$ cat src/rtl/adv_ddr_fmt.sv
// adv_ddr_fmt: pixel-to-DDR half-word formatter for an ADV7511-style link.
// Runs entirely on clk_out (2x pixel rate). Every captured pixel is sent as two
// half-words on consecutive cycles. The formatter can generate DE from
// programmable H/V windows and flags pixel-strobe phase violations.
module adv_ddr_fmt #(
  parameter int unsigned DATA_W     = 24,
  parameter int unsigned FIRST_HIGH = 0,
  parameter int unsigned DE_MODE    = 1,
  parameter bit          HS_POL     = 1'b1,
  parameter bit          VS_POL     = 1'b1,
  parameter int unsigned H_START    = 36,
  parameter int unsigned H_ACTIVE   = 1280,
  parameter int unsigned V_START    = 5,
  parameter int unsigned V_ACTIVE   = 720,
  parameter int unsigned H_TOTAL    = 1650,
  parameter int unsigned V_TOTAL    = 750
) (
  input  logic                  clk_out,
  input  logic                  reset,
  input  logic                  pix_ce,
  input  logic                  de_in,
  input  logic                  hsync_in,
  input  logic                  vsync_in,
  input  logic [DATA_W-1:0]     data_in,
  output logic                  clk_pixel_out,
  output logic                  de_out,
  output logic                  hsync_out,
  output logic                  vsync_out,
  output logic [DATA_W/2-1:0]   data_out,
  output logic                  frame_start,
  output logic                  phase_err
);

  localparam int unsigned HW    = DATA_W / 2;
  localparam int unsigned HC_W  = $clog2(H_TOTAL) + 1;
  localparam int unsigned VC_W  = $clog2(V_TOTAL) + 1;
  localparam int unsigned H_END = H_START + H_ACTIVE;
  localparam int unsigned V_END = V_START + V_ACTIVE;

  typedef enum logic [1:0] {
    S_IDLE   = 2'd0,
    S_FIRST  = 2'd1,
    S_SECOND = 2'd2
  } state_t;

  state_t          r_state;
  state_t          w_state_nxt;
  logic            w_accept;
  logic            w_reject;
  logic            w_emit_second;

  logic [HC_W-1:0] r_h_count;
  logic [HC_W-1:0] w_h_count;
  logic [VC_W-1:0] r_v_count;
  logic [VC_W-1:0] w_v_count;
  logic            r_hs;
  logic            r_vs;
  logic [HW-1:0]   r_half_b;
  logic [HW-1:0]   w_half_a;
  logic [HW-1:0]   w_half_b;
  logic            w_h_edge;
  logic            w_v_edge;
  logic            w_gen_de;
  logic            w_de_sel;
  logic            w_frame_start;

  // Phase state register
  always_ff @(posedge clk_out) begin
    if (reset) r_state <= S_IDLE;
    else       r_state <= w_state_nxt;
  end

  // Phase next-state: a strobe in FIRST cannot start a pixel, SECOND may chain
  always_comb begin
    w_state_nxt = S_IDLE;
    case (r_state)
      S_IDLE:   w_state_nxt = pix_ce ? S_FIRST : S_IDLE;
      S_FIRST:  w_state_nxt = S_SECOND;
      S_SECOND: w_state_nxt = pix_ce ? S_FIRST : S_IDLE;
      default:  w_state_nxt = S_IDLE;
    endcase
  end

  // Phase decode: accept a new pixel, reject a misphased strobe, emit 2nd half
  always_comb begin
    w_accept      = 1'b0;
    w_reject      = 1'b0;
    w_emit_second = 1'b0;
    case (r_state)
      S_IDLE:   w_accept = pix_ce;
      S_FIRST: begin
        w_reject      = pix_ce;
        w_emit_second = 1'b1;
      end
      S_SECOND: w_accept = pix_ce;
      default:  w_accept = 1'b0;
    endcase
  end

  // Half-word ordering
  always_comb begin
    w_half_a = data_in[HW-1:0];
    w_half_b = data_in[DATA_W-1:HW];
    if (FIRST_HIGH != 0) begin
      w_half_a = data_in[DATA_W-1:HW];
      w_half_b = data_in[HW-1:0];
    end
  end

  // Sync edges, counter values for the incoming pixel, window and DE select
  always_comb begin
    w_h_edge  = (hsync_in == HS_POL) && (r_hs != HS_POL);
    w_v_edge  = (vsync_in == VS_POL) && (r_vs != VS_POL);
    w_h_count = (&r_h_count) ? r_h_count : r_h_count + HC_W'(1);
    if (w_h_edge) w_h_count = '0;
    w_v_count = r_v_count;
    if (w_h_edge && !(&r_v_count)) w_v_count = r_v_count + VC_W'(1);
    if (w_v_edge) w_v_count = '0;
    w_gen_de = (32'(w_h_count) >= H_START) && (32'(w_h_count) < H_END) &&
               (32'(w_v_count) >= V_START) && (32'(w_v_count) < V_END);
    w_frame_start = (32'(w_h_count) == H_START) && (32'(w_v_count) == V_START);
    case (DE_MODE)
      0:       w_de_sel = de_in;
      2:       w_de_sel = de_in & w_gen_de;
      default: w_de_sel = w_gen_de;
    endcase
  end

  // Capture registers and raster counters, advanced once per accepted pixel
  always_ff @(posedge clk_out) begin
    if (reset) begin
      r_h_count <= '0;
      r_v_count <= '0;
      r_hs      <= 1'b0;
      r_vs      <= 1'b0;
      r_half_b  <= '0;
    end else if (w_accept) begin
      r_h_count <= w_h_count;
      r_v_count <= w_v_count;
      r_hs      <= hsync_in;
      r_vs      <= vsync_in;
      r_half_b  <= w_half_b;
    end
  end

  // Output registers: first half on accept, second half one cycle later
  always_ff @(posedge clk_out) begin
    if (reset) begin
      clk_pixel_out <= 1'b0;
      de_out        <= 1'b0;
      hsync_out     <= ~HS_POL;
      vsync_out     <= ~VS_POL;
      data_out      <= '0;
      frame_start   <= 1'b0;
      phase_err     <= 1'b0;
    end else begin
      if (w_accept) begin
        clk_pixel_out <= 1'b1;
        data_out      <= w_half_a;
        de_out        <= w_de_sel;
        hsync_out     <= hsync_in;
        vsync_out     <= vsync_in;
        frame_start   <= w_frame_start;
      end else if (w_emit_second) begin
        clk_pixel_out <= 1'b0;
        data_out      <= r_half_b;
        frame_start   <= 1'b0;
      end
      if (w_reject) phase_err <= 1'b1;
    end
  end

endmodule

$ cat config.mk
export PLATFORM = ihp-sg13g2
export DESIGN_NAME = adv_ddr_fmt
export DESIGN_NICKNAME = d
export VERILOG_FILES = /design/src/rtl/adv_ddr_fmt.sv
export SDC_FILE = /design/constraint.sdc
export NUM_CORES = 1
export LEC_CHECK = 0
export BUFFER_PORTS_ARGS = -buffer_cell sg13g2_buf_2
export CAP_MARGIN = 0
export CORE_MARGIN = 22
export CORE_UTILIZATION = 58
export CTS_CLUSTER_DIAMETER = 40
export CTS_CLUSTER_SIZE = 5
export DETAILED_ROUTE_END_ITERATION = 16
export GPL_TIMING_DRIVEN = 0
export HOLD_SLACK_MARGIN = 0.02
export PLACE_DENSITY = 0.8
export SLEW_MARGIN = 25
export SYNTH_ARGS = -nofsm -noshare
export SYNTH_HDL_FRONTEND = slang
export SYNTH_SLANG_ARGS = --single-unit
$ cat constraint.sdc
create_clock -name clk_out -period 1.5 [get_ports clk_out]
set_input_delay 0.15 -clock clk_out [delete_from_list [all_inputs] [get_ports clk_out]]
set_output_delay 0.15 -clock clk_out [all_outputs]
set_load 0.01 [all_outputs]
==> impl_results.md, run 1 <==
- Run status: finished, final reports clean
- Vias in the first global route: 3,010
- Leak: 196 nW
- CTS tree: built
- Max Cap Viol: 0
- Residual DRC count: 0
- 1st-iter DRT viols: 297
- Largest net degree at the start of global routing: 9
- Metal4 WL: 648 um
- Clock tree buffer depth: 2
- Tcrit/Tclk final: 0.976
- Initial Utilization: 0.593
- Crit-path max cell delay: 0.28 ns
- Area delta synth->final: 21.6%
- Routed vias/inst: 6.13
- Fillers: 495
- Fin. Hold Viols: 0
- Relative slew margins: 0.895
- Metal3 WL: 5.88 mm
- # Taps: 0
- DIE HEIGHT: 144 um
- Final worst setup slack: 0.0360 ns
- # clock sinks: 55
- Final setup viols: 0
- Root buf cell: buf_4
- Synthesized cell area: 5790 um2
- Fin. max-slew vios: 0
- Post-route cell area: 7040 um2
- Net Sw Frac: 0.175
- Switch Pwr: 500 uW
- Crit-path max FO: 8
- Register Area: 2700 um2
- Num CTS Buffers: 9
- Class of the most critical setup path: reg -> reg
- Worst Path Arrival: 1.57 ns
- Chip Width: 144 um
- Post-Syn Instances: 392
- PwrDens: 406 nW/um2
- Required time worst endpoint: 1.61 ns
- Flops & latches, synth: 55
- Share of cells above drive strength 1: 0.169
- Hold Path Class: in -> reg
- Most used cell, CP: nand3_1
- CP endpoint kind: flop
- Clk_skew: 0.00285 ns
- Routed Antenna Nets: 0
- Core area: 9770 um2
- Via count: 3,276
- Congestion Overflow GR: 0
- Die area: 20,700 um2
- Worst slew pin tran: 0.263 ns
- Timing-limited maximum frequency: 0.683 GHz
- Internal power: 2.36 mW
- IO buf count: 45
- Crit-path slowest cell: or4_2
- Hold-fix buffer count after cts: 0
- Area of the multi-input gates: 2740 um2
- I/O pin count: 48
- Routed Metal2 length: 6.75 mm
- Gate power share: 0.093
- WL final: 13.3 mm
- FP Rows: 26
- Startpoint types: flop
- Reg power frac: 0.719
- Setup tns final: 0 ns
- Worst skew pair latency: 0.24 ns
- CP cell instances: buf_8, buf_4, nand3_1, buf_2, or4_2, a22oi_1, nand3_1, a21oi_1
- Placement Cell Area: 6770 um2
- Max-fanout violation count: 0
- Sequential element share of the synthesized area: 0.465
- Reg clk slew, reported paths: 0.05 ns
- HPWL Detailed: 10.2 mm
- Total Routing Usage GR: 0.0877
- Flop2flop setup slack: 0.04 ns
- Minimum clock period: 1.46 ns
- WHS: 0.0495 ns
- Diode count: 0
- Worst ir drop on vdd: 5.81 mV
- DR pass1 iterations: 4
- Synth cell types: 32
- DP Worst Slack: -0.133 ns
- Clock Power Share: 0.188
- Warnings, synthesis: 1
- H-tree level count: 3
- First-pass GRT wire length: 19.8 mm
- Antenna violations before repair: 0
- Final Net Count: 565
- Non-Filler Instances: 534
- # placed instances: 516
- Syn_area_per_cell: 14.8 um2
- Layout Utilization: 0.721
- Wirelength per Cell: 24.9 um
- Global placement routability congestion: 0.513
- Final Power: 2.86 mW
layout make-up:
class,instances,area share
tie,55,0.0567
buffer,26,0.0423
inverter,14,0.0108
clock inverter,1,0.000773
timing repair buffer,78,0.0982
sequential,55,0.384
clock buffer,9,0.0186
multi-input combinational,296,0.389
path summary, 6_finish.rpt:
| kind | from | end | cells after the start |
|---|---|---|---|
| max | r_v_count[8]$_SDFFE_PP0P_ | frame_start$_SDFFE_PP0P_ | 8 |
| min | reset | r_h_count[2]$_SDFFE_PP0P_ | 2 |
| max reg2reg | r_v_count[8]$_SDFFE_PP0P_ | frame_start$_SDFFE_PP0P_ | 8 |
| min reg2reg | phase_err$_SDFFE_PP0P_ | phase_err$_SDFFE_PP0P_ | 2 |
synth_stat cells:
cell,count,share of area
a21o_1,5,0.011
a21oi_1,69,0.11
a221oi_1,7,0.018
a22oi_1,4,0.0075
and2_1,5,0.0078
and3_1,4,0.0088
and4_1,3,0.0075
buf_1,16,0.020
buf_2,2,0.0031
buf_4,3,0.0075
buf_8,5,0.020
dfrbpq_1,55,0.47
inv_1,14,0.013
nand2_1,66,0.083
nand2b_1,5,0.0078
nand2b_2,1,0.0025
nand3_1,20,0.031
nand3b_1,4,0.0088
nand4_1,18,0.034
nor2_1,34,0.043
nor2_2,1,0.0019
nor2b_1,5,0.0078
nor3_1,16,0.025
nor4_1,7,0.013
nor4_2,2,0.0075
o21ai_1,12,0.019
or2_1,2,0.0031
or2_2,2,0.0038
or3_1,1,0.0022
or4_1,2,0.0050
or4_2,1,0.0028
tiehi,1,0.0013
power by group through the flow:
stage	clock (mW)	sequential [mW]	combinational, mW
CTS	0.552	2.05	0.258
floorplan	0	2.08	0.135
finish	0.536	2.05	0.266
global placement	0	2.08	0.232
global route	0.609	2.05	0.289
detailed placement	0	2.08	0.255
cell usage in the layout, fill, tap and decap left out, types with 12 or more instances in the layout:
master | Yosys | layout
a21oi_1 | 69 | 69
nand2_1 | 66 | 66
buf_2 | 2 | 56
tiehi | 1 | 55
dfrbpq_1 | 55 | 52
buf_1 | 16 | 36
nor2_1 | 34 | 34
nand3_1 | 20 | 20
nand4_1 | 18 | 18
buf_4 | 3 | 16
inv_1 | 14 | 15
nor3_1 | 16 | 15
o21ai_1 | 12 | 12
state kept, by name, indices dropped and copies added (netlist names):
name and count:
data_out 12, r_h_count 12, r_half_b 12, r_v_count 11, r_state 2, clk_pixel_out 1, de_out 1, frame_start 1
hsync_out 1, phase_err 1, vsync_out 1
cell families (layout without fill, tap and decap cells):
kind of cell,Yosys count,after routing,synth area share
AO/OA/AOI/OAI,97,97,0.163
buffers and inverters,40,128,0.0642
flip-flops,55,55,0.465
other,1,55,0.00125
AND/OR/NAND/NOR,199,199,0.306
routing by layer:
layer | vias to the layer above | global-route usage | part of all wire
Metal1 | 1657 | - | -
Metal2 | 1476 | 0.226 | 0.51
Metal3 | 140 | 0.136 | 0.44
Metal4 | 3 | 0 | 0.049
Metal5 | - | 0 | 0.0014
worst max-delay path, delay by kind of cell, from the launching register on:
family / cells / cell delay (ns)
simple gates: 3 / 0.58
buf+inv: 3 / 0.31
compound gates: 2 / 0.24
flops: 1 / 0.20
timing repair:
item | in CTS | in global routing
gates resized for setup | 2 | 19
endpoints found under the setup margin | 7 | 24
setup buffers | 2 | 6
pin swaps | 1 | 11
endpoints found under the hold margin | 0 | 0
(Power assumes the default switching activity.)
==> run 2: changes to the inputs <==
--- a/config.mk
+++ b/config.mk
@@ -12,7 +12,6 @@
 export CTS_CLUSTER_DIAMETER = 40
 export CTS_CLUSTER_SIZE = 5
 export DETAILED_ROUTE_END_ITERATION = 16
-export GPL_TIMING_DRIVEN = 0
 export HOLD_SLACK_MARGIN = 0.02
 export PLACE_DENSITY = 0.8
 export SLEW_MARGIN = 25
==> impl_results.md, run 2 (synthesized netlist as in run 1, its figures left out) <==
- Crit-path max FO: 8
- Tcrit/Tclk final: 0.912
- IO buf count: 46
- Commonest non-fill, non-tap cell in the layout: a21oi_1
- Startpoint types: flop
- Worst Path Arrival: 1.48 ns
- PwrDens: 416 nW/um2
- DIE HEIGHT: 144 um
- CP endpoint kind: flop
- Routed Metal2 length: 6.05 mm
- Required time worst endpoint: 1.61 ns
- Non-Filler Instances: 516
- Resize count post-CTS: 0
- I/O pin count: 48
- Via count: 3,046
- Setup bufs post-CTS: 0
- Chip Width: 144 um
- Vias in the first global route: 2,921
- 1st-iter DRT viols: 247
- WL final: 10.9 mm
- Layout Utilization: 0.690
- Post-route cell area: 6730 um2
- Clk_skew: 0.00464 ns
- Worst skew pair latency: 0.24 ns
- Class of the most critical setup path: reg -> reg
- Hold-fix buffer count after cts: 0
- RSZ-0062 raised after global routing: false
- Residual DRC count: 0
- Worst ir drop on vdd: 3.63 mV
- Root buf cell: buf_4
- Placement Cell Area: 6600 um2
- Routed Antenna Nets: 0
- Diode count: 0
- Congestion Overflow GR: 0
- Routed vias/inst: 5.90
- Largest regs: data_out: 12 flops, r_h_count: 12 flops, r_half_b: 12 flops
- Final setup viols: 0
- Max-fanout violation count: 0
- Antenna violations before repair: 0
- CP cell instances: nand3_1, nor4_2, nor2_1, nor2_1, nand3_1, a21oi_1
- Fin. max-slew vios: 0
- Initial Utilization: 0.593
- HPWL Detailed: 8.55 mm
- First-pass GRT wire length: 17.6 mm
- Global placement routability congestion: 0.510
- Fillers: 498
- Share of cells above drive strength 1: 0.124
- Metal3 WL: 4.51 mm
- Fin. Hold Viols: 0
- Wirelength per Cell: 21.2 um
- Timing-limited maximum frequency: 0.731 GHz
- Register Area: 2690 um2
- Minimum clock period: 1.37 ns
- Setup tns final: 0 ns
- Relative slew margins: 0.884
- Clock tree buffer depth: 2
- Crit path max-delay family: simple AND/OR/NAND/NOR gates
- CTS tree: built
- # placed instances: 506
- # clock sinks: 55
- Final Net Count: 547
- Final Power: 2.80 mW
- Num CTS Buffers: 9
- H-tree level count: 3
- Area of the multi-input gates: 2720 um2
- Hold Path Class: in -> reg
- Crit-path slowest cell: nor4_2
- Core area: 9770 um2
- Crit-path max cell delay: 0.28 ns
- Die area: 20,700 um2
- Worst slew pin tran: 0.292 ns
- Run status: finished, final reports clean
- Largest net degree at the start of global routing: 9
- Reg clk slew, reported paths: 0.05 ns
- # Taps: 0
- Max Cap Viol: 0
- DR pass1 iterations: 4
- FP Rows: 26
- Total Routing Usage GR: 0.0746
- Area delta synth->final: 16.3%
- Metal4 WL: 369 um
- Leak: 212 nW
- CP Buf/Inv Count: 0
- Most frequent cells in the layout: a21oi_1 (69), nand2_1 (66), dfrbpq_1 (55), tiehi (55), buf_2 (48)
==> run 2: cell count changes in the layout (fill, tap and decap cells not counted), moves of 2 or more <==
cell      delta
buf_4        -7
dfrbpq_1     +3
buf_8        -5
buf_1        +2
buf_2        -8
dfrbpq_2     -3
==> run 2: worst min-delay path: stages <==
cell and delay, ns:
buf_2 0.06, nand2_1 0.03, a21oi_1 0.05
==> run 2: where the power goes <==
group,internal (mW),switching [mW]
logic,0.0811,0.144
clock network,0.223,0.300
registers,2.03,0.0173
==> run 2: area by class of cell <==
type / instances / area share
Tie cell: 55 / 0.0593
Multi-Input combinational cell: 296 / 0.403
Clock inverter: 1 / 0.000808
Inverter: 14 / 0.0113
Timing Repair Buffer: 86 / 0.106
Sequential cell: 55 / 0.400
Clock buffer: 9 / 0.0194
==> run 2: per-layer routing <==
| layer | share of wire | track usage | vias up |
|---|---|---|---|
| Metal3 | 0.41 | 0.107 | 77 |
| Metal4 | 0.034 | 0.000930 | 0 |
| Metal2 | 0.55 | 0.203 | 1352 |
| Metal1 | - | - | 1617 |
| Metal5 | 0 | 0 | - |
==> run 2: worst paths after layout <==
path / from / endpoint / slack, ns / cells after the start
worst min register to register: r_half_b[6]$_SDFFE_PP0P_ / r_half_b[6]$_SDFFE_PP0P_ / 0.30 / 2
worst max-delay path: r_v_count[9]$_SDFFE_PP0P_ / frame_start$_SDFFE_PP0P_ / 0.13 / 6
worst max register to register: r_v_count[9]$_SDFFE_PP0P_ / frame_start$_SDFFE_PP0P_ / 0.13 / 6
worst min-delay path: data_in[17] / r_half_b[5]$_SDFFE_PP0P_ / 0.08 / 3
==> run 2: through the flow <==
stage / hold slack [ns] / setup slack [ns]
CTS: 0.0726 / 0.159
floorplan: 0.251 / 0.343
global route: 0.0611 / 0.00809
finish: 0.0813 / 0.132
detailed placement: 0.292 / 0.181
global placement: 0.270 / 0.205
==> run 3: changes to the inputs <==
--- a/config.mk
+++ b/config.mk
@@ -14,6 +14,7 @@
 export DETAILED_ROUTE_END_ITERATION = 16
 export HOLD_SLACK_MARGIN = 0.02
 export PLACE_DENSITY = 0.8
+export SETUP_SLACK_MARGIN = 0.15
 export SLEW_MARGIN = 25
 export SYNTH_ARGS = -nofsm -noshare
 export SYNTH_HDL_FRONTEND = slang
==> impl_results.md, run 3 (synthesized netlist as in run 1, its figures left out) <==
- # Taps: 0
- Metal3 WL: 4.54 mm
- Routed Antenna Nets: 0
- Final Power: 2.81 mW
- CTS tree: built
- DP Worst Slack: 0.181 ns
- WL final: 11.2 mm
- Area of the multi-input gates: 2730 um2
- Leak: 207 nW
- Final Net Count: 558
- Die area: 20,700 um2
- Routed Metal2 length: 6.20 mm
- Core area: 9770 um2
- Setup tns final: 0 ns
- Worst skew pair latency: 0.23 ns
- # clock sinks: 55
- Hold Path Class: in -> reg
- Required time worst endpoint: 1.61 ns
- Share of cells above drive strength 1: 0.148
- I/O pin count: 48
- Timing-limited maximum frequency: 0.783 GHz
- Relative slew margins: 0.887
- FP Rows: 26
- PwrDens: 410 nW/um2
- Worst Path Arrival: 1.38 ns
- # placed instances: 506
- Clock tree buffer depth: 2
- Area delta synth->final: 18.3%
- RSZ-0062 raised after global routing: true
- Metal4 WL: 452 um
- Minimum clock period: 1.28 ns
- Class of the most critical setup path: reg -> reg
- Max Cap Viol: 0
- Run status: finished, final reports clean
- Startpoint types: flop
- Total Routing Usage GR: 0.0746
- H-tree level count: 3
- Via count: 3,080
- Register Area: 2710 um2
- Num CTS Buffers: 9
- Wirelength per Cell: 21.2 um
- DR pass1 iterations: 4
- DIE HEIGHT: 144 um
- Non-Filler Instances: 527
- Congestion Overflow GR: 0
- Vias in the first global route: 2,921
- HPWL Detailed: 8.55 mm
- Initial Utilization: 0.593
- Hold-fix buffer count after cts: 0
- Fillers: 488
- First-pass GRT wire length: 17.6 mm
- Max-fanout violation count: 0
- 1st-iter DRT viols: 261
- Clk_skew: 0.00441 ns
- Worst ir drop on vdd: 4.25 mV
- Routed vias/inst: 5.84
- Tcrit/Tclk final: 0.851
- Global placement routability congestion: 0.510
- Commonest non-fill, non-tap cell in the layout: a21oi_1
- Final setup viols: 0
- Antenna violations before repair: 0
- Largest net degree at the start of global routing: 9
- Reg clk slew, reported paths: 0.05 ns
- Chip Width: 144 um
- Largest regs: data_out: 12 flops, r_h_count: 12 flops, r_half_b: 12 flops
- Fin. max-slew vios: 0
- Final worst setup slack: 0.223 ns
- Root buf cell: buf_4
- Diode count: 0
- Residual DRC count: 0
- Crit-path max FO: 7
- Fin. Hold Viols: 0
- Most frequent cells in the layout: a21oi_1 (69), nand2_1 (65), tiehi (55)
- IO buf count: 46
- Worst slew pin tran: 0.283 ns
- Post-route cell area: 6850 um2
- Placement Cell Area: 6600 um2
- CP endpoint kind: flop
run 3: cell count changes in the layout (fill, tap and decap cells not counted):
cell      change
dfrbpq_2      +7
nand2b_1      -1
buf_2         +3
nor2_2        +1
buf_1         +7
nand2b_2      +1
nor2_1        -1
nand2_2       +1
buf_4         +1
nand2_1       -1
dfrbpq_1      -7
run 3: critical path, stage by stage (launching register included):
cell      delay [ns]
dfrbpq_1        0.19
buf_1           0.15
nand3_1         0.20
nor2_1          0.15
a21oi_1         0.10
nor4_1          0.16
a21oi_1         0.11
o21ai_1         0.09
run 3: where the power goes:
part           switching, mW  internal, mW  total, mW
Clock                  0.303         0.223      0.526
Sequential            0.0174          2.04       2.05
Combinational          0.145        0.0837      0.229
Total                  0.465          2.34       2.81
run 3: routing by layer:
metal / global-route usage / part of all wire / vias up
Metal1: - / - / 1637
Metal2: 0.203 / 0.55 / 1356
Metal3: 0.107 / 0.41 / 87
Metal4: 0.000930 / 0.040 / 0
Metal5: 0 / 0 / -
run 3: per-stage QoR:
step,utilization,hold WS [ns]
after floorplan,-,0.251
after global placement,0.676,0.270
after detailed placement,0.676,0.292
after CTS,0.690,0.0726
after global routing,0.702,0.0611
final,0.702,0.0823
run 3: timing repair:
action                                  CTS  global route
resized for setup                         0            11
endpoints found under the setup margin    0             5
setup buffers                             0            11
run 3: area by class of cell:
cell class	instances	share of cell area
inverter	14	0.0111
clock inverter	1	0.000794
clock buffer	9	0.0191
tie	55	0.0583
sequential	55	0.395
timing repair buffer	97	0.117
multi-input combinational	296	0.398
run 3: worst paths after layout:
kind / start / to / slack, ns / cells past startpoint
setup / recovery: r_v_count[0]$_SDFFE_PP0P_ / de_out$_SDFFE_PP0P_ / 0.22 / 7
hold / removal: data_in[17] / r_half_b[5]$_SDFFE_PP0P_ / 0.08 / 3
setup reg to reg: r_v_count[0]$_SDFFE_PP0P_ / de_out$_SDFFE_PP0P_ / 0.22 / 7
hold reg to reg: r_half_b[6]$_SDFFE_PP0P_ / r_half_b[6]$_SDFFE_PP0P_ / 0.30 / 2
